==> config.mk <==
export PLATFORM = asap7
export DESIGN_NAME = hazard_stall_unit
export DESIGN_NICKNAME = d
export VERILOG_FILES = /design/src/rtl/riscv_pipe_pkg.sv /design/src/rtl/pipe_shadow_slot.sv /design/src/rtl/hazard_stall_unit.sv
export SDC_FILE = /design/constraint.sdc
export NUM_CORES = 1
export LEC_CHECK = 0
export ABC_AREA = 0
export BUFFER_PORTS_ARGS = -buffer_cell BUFx2_ASAP7_75t_R
export CAP_MARGIN = 10
export CELL_PAD_IN_SITES_DETAIL_PLACEMENT = 1
export CELL_PAD_IN_SITES_GLOBAL_PLACEMENT = 1
export CORE_UTILIZATION = 38
export CORNER = TC
export CTS_CLUSTER_DIAMETER = 40
export DETAILED_ROUTE_END_ITERATION = 8
export HOLD_SLACK_MARGIN = 8.0
export PLACE_DENSITY_LB_ADDON = 0.3
export SLEW_MARGIN = 20
export SYNTH_ARGS = -nofsm -noshare
export SYNTH_HDL_FRONTEND = slang
export SYNTH_SLANG_ARGS = --single-unit
==> constraint.sdc <==
# times in ps, capacitances in fF
create_clock -name clk_i -period 310 [get_ports clk_i]
set_input_delay 77.5 -clock clk_i [delete_from_list [all_inputs] [get_ports clk_i]]
set_output_delay 77.5 -clock clk_i [all_outputs]
set_load 0.5 [all_outputs]
==> src/rtl/riscv_pipe_pkg.sv <==
// Shared types for the pipeline hazard logic: the per-stage shadow slot
// that remembers which register an in-flight instruction will write.
package riscv_pipe_pkg;

    // Widest register address a shadow slot can hold; narrower addresses are zero-extended.
    localparam int REG_AW_MAX = 8;

    typedef struct packed {
        logic                  valid;
        logic [REG_AW_MAX-1:0] rd;
        logic                  regwrite;
        logic                  memread;
    } shadow_slot_t;

    // x0 is hard-wired zero and never carries a dependency.
    localparam logic [REG_AW_MAX-1:0] REG_X0 = '0;

endpackage

==> src/rtl/pipe_shadow_slot.sv <==
// One shadow slot register: loads d_i when enabled, loads an empty slot
// when enabled together with clr_i, holds otherwise.
module pipe_shadow_slot
    import riscv_pipe_pkg::*;
(
    input  logic         clk_i,
    input  logic         rst_i,
    input  logic         en_i,
    input  logic         clr_i,
    input  shadow_slot_t d_i,
    output shadow_slot_t q_o
);

    shadow_slot_t r_slot;

    // Slot register: advances with the pipe, empties on a bubble, clears on reset.
    always_ff @(posedge clk_i or negedge rst_i) begin
        if (!rst_i) begin
            r_slot <= '0;
        end else if (en_i) begin
            r_slot <= clr_i ? shadow_slot_t'('0) : d_i;
        end
    end

    assign q_o = r_slot;

endmodule

==> src/rtl/hazard_stall_unit.sv <==
// Hazard stall unit: shadows the destination of the EX and MEM instructions
// and stalls the ID instruction whenever forwarding cannot supply its operands
// (load-use, or a branch resolved in ID that depends on a recent ALU op/load).
// A data-memory wait freezes the whole pipe and takes priority over a stall.
// Optional build macro HAZARD_PERF_CNT_EN adds a saturating bubble-cycle counter
// on stall_cnt_o (and its width parameter CNT_W).
module hazard_stall_unit
    import riscv_pipe_pkg::*;
#(
    parameter int REG_AW = 5
`ifdef HAZARD_PERF_CNT_EN
    ,
    parameter int CNT_W  = 32
`endif
) (
    input  logic              clk_i,
    input  logic              rst_i,
    input  logic              valid_id_i,
    input  logic [REG_AW-1:0] rs1_addr_id_i,
    input  logic [REG_AW-1:0] rs2_addr_id_i,
    input  logic              use_rs1_id_i,
    input  logic              use_rs2_id_i,
    input  logic              branch_id_i,
    input  logic [REG_AW-1:0] rd_addr_id_i,
    input  logic              regwrite_id_i,
    input  logic              memread_id_i,
    input  logic              mem_busy_i,
    output logic              pc_write_o,
    output logic              ifid_write_o,
    output logic              idex_bubble_o,
    output logic              pipe_freeze_o
`ifdef HAZARD_PERF_CNT_EN
    ,
    output logic [CNT_W-1:0]  stall_cnt_o
`endif
);

    shadow_slot_t          w_id_slot;
    shadow_slot_t          w_ex_slot;
    shadow_slot_t          w_mem_slot;
    logic [REG_AW_MAX-1:0] w_rs1;
    logic [REG_AW_MAX-1:0] w_rs2;
    logic                  w_ex_match;
    logic                  w_mem_match;
    logic                  w_load_use;
    logic                  w_branch_alu;
    logic                  w_branch_ld;
    logic                  w_hazard;
    logic                  w_freeze;
    logic                  w_ex_clr;

    // True when slot s will write a register the ID instruction actually reads.
    function automatic logic slot_match(input shadow_slot_t          s,
                                        input logic [REG_AW_MAX-1:0] rs1,
                                        input logic [REG_AW_MAX-1:0] rs2,
                                        input logic                  use1,
                                        input logic                  use2);
        return s.valid && s.regwrite && (s.rd != REG_X0) &&
               ((use1 && (s.rd == rs1)) || (use2 && (s.rd == rs2)));
    endfunction

    assign w_rs1 = REG_AW_MAX'(rs1_addr_id_i);
    assign w_rs2 = REG_AW_MAX'(rs2_addr_id_i);

    assign w_id_slot.valid    = valid_id_i;
    assign w_id_slot.rd       = REG_AW_MAX'(rd_addr_id_i);
    assign w_id_slot.regwrite = regwrite_id_i;
    assign w_id_slot.memread  = memread_id_i;

    assign w_freeze = mem_busy_i;
    // A bubble or an empty ID stage enters EX as an all-zero slot.
    assign w_ex_clr = idex_bubble_o || !valid_id_i;

    pipe_shadow_slot u_ex_slot (
        .clk_i (clk_i),
        .rst_i (rst_i),
        .en_i  (!w_freeze),
        .clr_i (w_ex_clr),
        .d_i   (w_id_slot),
        .q_o   (w_ex_slot)
    );

    pipe_shadow_slot u_mem_slot (
        .clk_i (clk_i),
        .rst_i (rst_i),
        .en_i  (!w_freeze),
        .clr_i (1'b0),
        .d_i   (w_ex_slot),
        .q_o   (w_mem_slot)
    );

    assign w_ex_match  = slot_match(w_ex_slot,  w_rs1, w_rs2, use_rs1_id_i, use_rs2_id_i);
    assign w_mem_match = slot_match(w_mem_slot, w_rs1, w_rs2, use_rs1_id_i, use_rs2_id_i);

    // Load data is only available after MEM, so an EX load always costs a cycle;
    // an ID branch also needs EX ALU results and MEM load results one cycle later.
    assign w_load_use   = w_ex_match && w_ex_slot.memread;
    assign w_branch_alu = branch_id_i && w_ex_match && !w_ex_slot.memread;
    assign w_branch_ld  = branch_id_i && w_mem_match && w_mem_slot.memread;
    assign w_hazard     = valid_id_i && (w_load_use || w_branch_alu || w_branch_ld);

    assign pipe_freeze_o = w_freeze;

    // Pipeline enables: a memory wait freezes everything, otherwise a hazard stalls front and bubbles EX.
    always_comb begin
        pc_write_o    = 1'b1;
        ifid_write_o  = 1'b1;
        idex_bubble_o = 1'b0;
        if (w_freeze) begin
            pc_write_o   = 1'b0;
            ifid_write_o = 1'b0;
        end else if (w_hazard) begin
            pc_write_o    = 1'b0;
            ifid_write_o  = 1'b0;
            idex_bubble_o = 1'b1;
        end
    end

`ifdef HAZARD_PERF_CNT_EN
    logic [CNT_W-1:0] r_stall_cnt;

    // Count bubble cycles, sticking at all-ones instead of wrapping.
    always_ff @(posedge clk_i or negedge rst_i) begin
        if (!rst_i) begin
            r_stall_cnt <= '0;
        end else if (idex_bubble_o && (r_stall_cnt != {CNT_W{1'b1}})) begin
            r_stall_cnt <= r_stall_cnt + 1'b1;
        end
    end

    assign stall_cnt_o = r_stall_cnt;
`endif

endmodule
==> results of run 1 <==
logic make-up (layout without fill, tap and decap cells):
family          Yosys count  in the layout
compound gates           24             24
buf+inv                  18             57
other cells               1             16
flops                    16             16
xor+xnor                 19             19
simple gates             18             18
layout by cell type, fill, tap and decap left out:
cell         netlist  final
NOR2x1             1      1
AO32x1             9      9
OA21x2            12     12
AOI22x1            1      1
OR5x1              1      1
OR4x1              1      1
AO22x2             1      1
AND4x1             4      4
OA211x2            1      1
INVx1             14     14
AND2x2             2      2
DFFASRHQNx1       16     16
TIEHIx1            1     16
XOR2x2            19     19
BUFx2              4     29
NAND2x1            8      8
AND5x1             1      1
BUFx3              0     14
Yosys cell counts, drive strengths merged (2+ instances only):
cell / number
XOR2: 19
AND2: 2
OA21: 12
BUF: 4
AND4: 4
AO32: 9
INV: 14
DFFASRHQN: 16
NAND2: 8
critical path, cell delays in order (launching register included):
cell and delay (ps):
DFFASRHQNx1 79, XOR2x2 42, AND4x1 29, AO32x1 29, AOI22x1 20, OA21x2 29, BUFx2 19
what timing repair did:
action | CTS | global route
setup buffers | 2 | 1
cloned | 0 | 0
pin swaps | 2 | 0
endpoints found under the setup margin | 3 | 3
resized for setup | 1 | 0
per-stage QoR:
stage	util [%]	setup WS, ps	instance area, um^2	TNS [ps]
6_report	53.6	-57.9	19.4	-157
2_1_floorplan	-	-2.02	15.1	-2.02
3_5_place_dp	52.3	-25.6	18.9	-60.5
3_3_place_gp	52.3	-20.4	18.9	-47.7
5_1_grt	53.6	-68.1	19.4	-187
4_1_cts	53.4	-60.2	19.3	-163
flip-flops by register name (all words and copies together), names as in the netlist:
register        flops
u_ex_slot.q_o       8
u_mem_slot.q_o      8
worst paths after layout:
kind / startpoint / end
worst max-delay path: u_mem_slot.q_o[3]$_DFFE_PN0N_ / ifid_write_o
worst min-delay path: rst_i / u_ex_slot.q_o[1]$_DFFE_PN0N_
worst max register to register: u_mem_slot.q_o[3]$_DFFE_PN0N_ / u_ex_slot.q_o[1]$_DFFE_PN0N_
worst min register to register: u_mem_slot.q_o[0]$_DFFE_PN0N_ / u_mem_slot.q_o[0]$_DFFE_PN0N_
max in group asynchronous: rst_i / u_mem_slot.q_o[2]$_DFFE_PN0N_
min in group clk_i: memread_id_i / u_ex_slot.q_o[0]$_DFFE_PN0N_
area by class of cell:
| cell class | instances | area share, % |
|---|---|---|
| clock buffers | 3 | 1.13 |
| well taps | 44 | 6.60 |
| repair buffers | 40 | 16.1 |
| flip-flops and latches | 16 | 31.2 |
| multi-input cells | 61 | 38.3 |
| tie cells | 16 | 3.60 |
| inverters | 14 | 3.15 |
routing by layer:
layer  GRT usage [%]  up-vias  routed length [um]  share of wire, %
M3              12.2       41                 150                48
M5              2.34        0                  11               3.5
M7                 0        -                   0                 0
M1                 -      422                   -                 -
M2              12.9      573                 126                40
M6                 0        0                   0                 0
M4              2.35       12                  23               7.4
power groups by stage:
stage | registers, uW | logic [uW] | clock network (uW)
2_1_floorplan | 59.4 | 32.6 | 0
3_3_place_gp | 60.3 | 46.4 | 0
3_5_place_dp | 60.5 | 47.1 | 0
4_1_cts | 58.9 | 48.7 | 28.3
5_1_grt | 59.2 | 51.4 | 30.2
6_report | 58.7 | 49.0 | 27.8
==> flow_metrics.tcl, run 1 <==
set metrics [dict create \
    status "finished with violations" \
    violations "setup timing" \
    p_switching_uw 41.5 \
    slew_violations 0 \
    worst_pin_slew_ps 73.9 \
    areaGrowthSynthToFinish_pct 34.5 \
    synth_cell_types 17 \
    synth_compound_area_share_pct 18.6 \
    fmax_mhz 2720 \
    setup_viol 3 \
    nFillCells 267 \
    place_congestion 0.538 \
    portBuffers 27 \
    path_clk_slew_ps 27 \
    min_period_over_period_pct 119 \
    ios 28 \
    cts_root_buf "BUFx2" \
    seqPwrFrac_pct 43.3 \
    slew_headroom_pct 76.9 \
    synth_comb_area_leader "XOR/XNOR gates" \
    synthArstFlopShare_pct 100 \
    dr.pass1.iters 2 \
    ys_warn_count 1 \
    clk_latency_ps 43 \
    cts_tree "done" \
    cts_hold_buffers 0 \
    cts_buffers 3 \
    grt_max_degree 26 \
    swShare_pct 30.6 \
    multi_input_area_um2 7.44 \
    synthCells 96 \
    r2r_slack_ps 46 \
    die_h_um 8.17 \
    grt_overflow 0 \
    ys_seq_area_share_pct 42.0 \
    hold_violations 0 \
    intPower_uw 94.0 \
    clock_sinks 16 \
    core_um2 36.2 \
    dieArea_um2 66.7 \
    syn_avg_cell_area_um2 0.151 \
    synth_ff_type "DFFASRHQNx1" \
    worstSetupStartpointType "flop" \
    yosys.area_share.adder_pct 0 \
    p_per_area_mw_per_mm2 6970 \
    ys_ff_latch 16 \
    hpwl_um 255 \
    synth-xor-area-share_pct 21.1 \
    drtIter0Drc 14 \
    synthSimpleGateAreaFrac_pct 11.8 \
    track_usage_pct 6.08 \
    p_total_uw 136 \
    drive_above_1_share_pct 52.0 \
    die_w_um 8.17 \
    drc 0 \
    synth.largest_area_cell "DFFASRHQNx1" \
    synth_area_um2 14.4 \
    path_max_fanout 4 \
    postRouteAntennaNets 0 \
    worstPathRequired_ps 233 \
    wl_per_cell_um 1.61 \
    start_util_pct 39.9 \
    placed_cells 188 \
    final_net_count 176 \
    peakVddDrop_v 0.00187 \
    cts_buffer_depth 2 \
    leakagePower_uw 0.0126 \
    combPwrFrac_pct 36.2 \
    fin_skew_ps 3.35 \
    drv_cap 0 \
    cp.arrival_ps 290 \
    vias 1048 \
    holdCritPathClass "in -> async" \
    regArea_um2 6.07 \
    ys_top_cells_by_area "DFFASRHQNx1 42%, XOR2x2 21%, OA21x2 8.5%" \
    htreeDepth 1 \
    yosysTopAreaCellShare_pct 42.0 \
    worstSetupPathType "reg -> out" \
    cp-end-kind "output port" \
    vias_per_cell 5.40 \
    clkPwrFrac_pct 20.5 \
    routed_wl_um 312 \
    ff2ff_path_depth 6 \
    diodes 0 \
    rows 22 \
    period_needed_ps 368 \
    grt_first_pass_wirelength_um 513 \
    grt_setup_unrepaired "true" \
    fin_cells 194 \
    grt_pass1_vias 1113 \
    timing.hold.ws_ps 34.5 \
    layout_setup_ws_ps -57.9 \
]
(Power assumes the default switching activity.)
==> inputs of run 2 (changes only) <==
--- a/config.mk
+++ b/config.mk
@@ -10,7 +10,7 @@
 export CAP_MARGIN = 10
 export CELL_PAD_IN_SITES_DETAIL_PLACEMENT = 1
 export CELL_PAD_IN_SITES_GLOBAL_PLACEMENT = 1
-export CORE_UTILIZATION = 38
+export CORE_UTILIZATION = 42
 export CORNER = TC
 export CTS_CLUSTER_DIAMETER = 40
 export DETAILED_ROUTE_END_ITERATION = 8
==> constraint.sdc (replaced) <==
# times in ps, capacitances in fF
create_clock -name clk_i -period 350 [get_ports clk_i]
set_input_delay 87.5 -clock clk_i [delete_from_list [all_inputs] [get_ports clk_i]]
set_output_delay 87.5 -clock clk_i [all_outputs]
set_load 0.5 [all_outputs]
==> run 2 against run 1 <==
The flow still finishes with violations (setup timing). Sequential share of layout area increased by 0.48 points. Setup slack gained 34 ps. Flip-flop and latch count is the same. Non-clock buffer count shrank 3. Sequential power fell by 11%. Wire length fell by 8.3%. Worst hold slack better by 10 ps. Utilization up 4.3 points. Count of clock-buffer cells in the layout unchanged. Largest power group unchanged. Highest routed layer unchanged.
==> flow_metrics.tcl, run 2 (synthesis gave the netlist of run 1 again) <==
set metrics [dict create \
    status "finished with violations" \
    violations "setup timing" \
    routed_wl_um 286 \
    drive_above_1_share_pct 51.0 \
    path_cells "XOR2x2 > AND4x1 > AO32x1 > AOI22x1 > BUFx3 > NOR2x1 > BUFx3" \
    die_w_um 7.87 \
    peakVddDrop_v 0.00332 \
    worstSetupStartpointType "flop" \
    r2r_end "u_ex_slot.q_o[6]$_DFFE_PN0N_" \
    regArea_um2 6.07 \
    path_clk_slew_ps 26 \
    setup_viol 3 \
    cts_tree "done" \
    totalNegativeSetupSlack_ps -62.2 \
    path_max_fanout 4 \
    grt_max_degree 26 \
    grt_setup_unrepaired "true" \
    r2r-start "u_mem_slot.q_o[5]$_DFFE_PN0N_" \
    holdCritPathClass "in -> async" \
    multi_input_area_um2 7.44 \
    areaGrowthSynthToFinish_pct 32.5 \
    cpMostUsedCell "BUFx3" \
    worstPathRequired_ps 263 \
    grt_overflow 0 \
    wl_m4_um 37 \
    final_cell_mix "27 x BUFx2, 19 x XOR2x2, 16 x DFFASRHQNx1, 16 x TIEHIx1, 14 x INVx1" \
    critical_path.top_delay_family "flip-flops" \
    track_usage_pct 6.06 \
    grt_use_m2_pct 12.9 \
    crit_buf_inv 2 \
    rows 21 \
    drc 0 \
    portBuffers 27 \
    fin_cells 189 \
    slew_violations 0 \
    hpwl_um 239 \
    grt_first_pass_wirelength_um 458 \
    final_common_cell "BUFx2" \
    wl_per_cell_um 1.51 \
    dp_worst_setup_slack_ps -6.53 \
    wl_m2_um 105 \
    grt_use_m3_pct 11.8 \
    clk_latency_ps 43 \
    cp_slowest_cell "DFFASRHQNx1" \
    die_h_um 7.87 \
    dr.pass1.iters 2 \
    leakagePower_uw 0.0125 \
    drtIter0Drc 9 \
    worst_pin_slew_ps 71.4 \
    dieArea_um2 61.9 \
    fmax_mhz 2680 \
    worstSetupPathType "reg -> out" \
    cts_buffer_depth 2 \
    place_congestion 0.485 \
    design_area_um2 19.1 \
    core_um2 33.1 \
    vias_per_cell 5.57 \
    ff2ff_path_depth 7 \
    htreeDepth 1 \
    cts_buffers 3 \
    postRouteAntennaNets 0 \
    drv_cap 0 \
    cts_hold_buffers 0 \
    fin_skew_ps 3.25 \
    grt_pass1_vias 1036 \
    final_net_count 173 \
    p_per_area_mw_per_mm2 6130 \
    period_needed_ps 374 \
    hold_violations 0 \
    grt_use_m4_pct 3.40 \
    clock_sinks 16 \
    cp.arrival_ps 286 \
    nFillCells 256 \
    min_period_over_period_pct 107 \
    start_util_pct 43.7 \
    diodes 0 \
    busiest_layer "M2" \
    slew_headroom_pct 77.7 \
    cts_root_buf "BUFx2" \
    r2r_slack_ps 79 \
    place_area_um2 18.4 \
    layout_setup_ws_ps -23.8 \
    vias 1052 \
    dr_wl_m3_um 135 \
    max_stage_delay_ps 77 \
    ios 28 \
    placed_cells 181 \
    cp-end-kind "output port" \
    fin_util_pct 57.9 \
]
-- run 2: cell types whose count changed in the layout (fill, tap and decap cells not counted) --
cell,before,now
BUFx2,29,27
BUFx3,14,13
-- run 2: where the power goes --
part | leakage [uW] | switching [uW] | internal, uW
Sequential | 0.00270 | 5.27 | 46.8
Combinational | 0.00957 | 15.1 | 25.8
Clock | 0.000205 | 15.5 | 8.92
Total | 0.0125 | 35.9 | 81.5
-- run 2: how the worst max path moves through the flow --
stage                     slack [ps]            end                           from  depth (start not counted)
after detailed placement          -7  idex_bubble_o               rs2_addr_id_i[4]                          8
final                            -24  idex_bubble_o  u_mem_slot.q_o[5]$_DFFE_PN0N_                          7
after floorplan                   13     pc_write_o               rs2_addr_id_i[4]                          6
after CTS                        -28  idex_bubble_o  u_mem_slot.q_o[6]$_DFFE_PN0N_                          7
after global routing             -33  idex_bubble_o  u_mem_slot.q_o[6]$_DFFE_PN0N_                          7
after global placement            -6  idex_bubble_o               rs2_addr_id_i[4]                          8
-- run 2: timing repair --
item                                    in CTS  in global routing
setup buffers                                0                  5
endpoints found under the setup margin       3                  3
pin swaps                                    6                  6
resized for setup                            3                  0
-- run 2: per-stage QoR --
step | power, uW | hold WS (ps)
floorplan | 81.4 | 66.3
global placement | 91.0 | 70.0
detailed placement | 91.6 | 70.8
CTS | 115 | 46.2
global route | 121 | 45.0
finish | 117 | 44.7
-- run 2: worst reg2reg max path, stage delays in order, from the launching register on --
cell and delay [ps]:
DFFASRHQNx1 77, XOR2x2 41, AND4x1 30, AO32x1 26
AOI22x1 17, BUFx3 25, BUFx3 20, AO32x1 30
-- run 2: final cells by class --
type	count	share of cell area (%)
tie	16	3.66
inverter	14	3.20
sequential	16	31.7
multi-input combinational	61	38.8
timing repair buffer	37	15.1
clock buffer	3	1.14
tap	42	6.40
-- run 2: layer usage --
metal,part of all wire [%],up-vias
M7,0,-
M6,0,0
M5,2.4,0
M4,13,12
M3,47,61
M2,37,563
M1,-,416
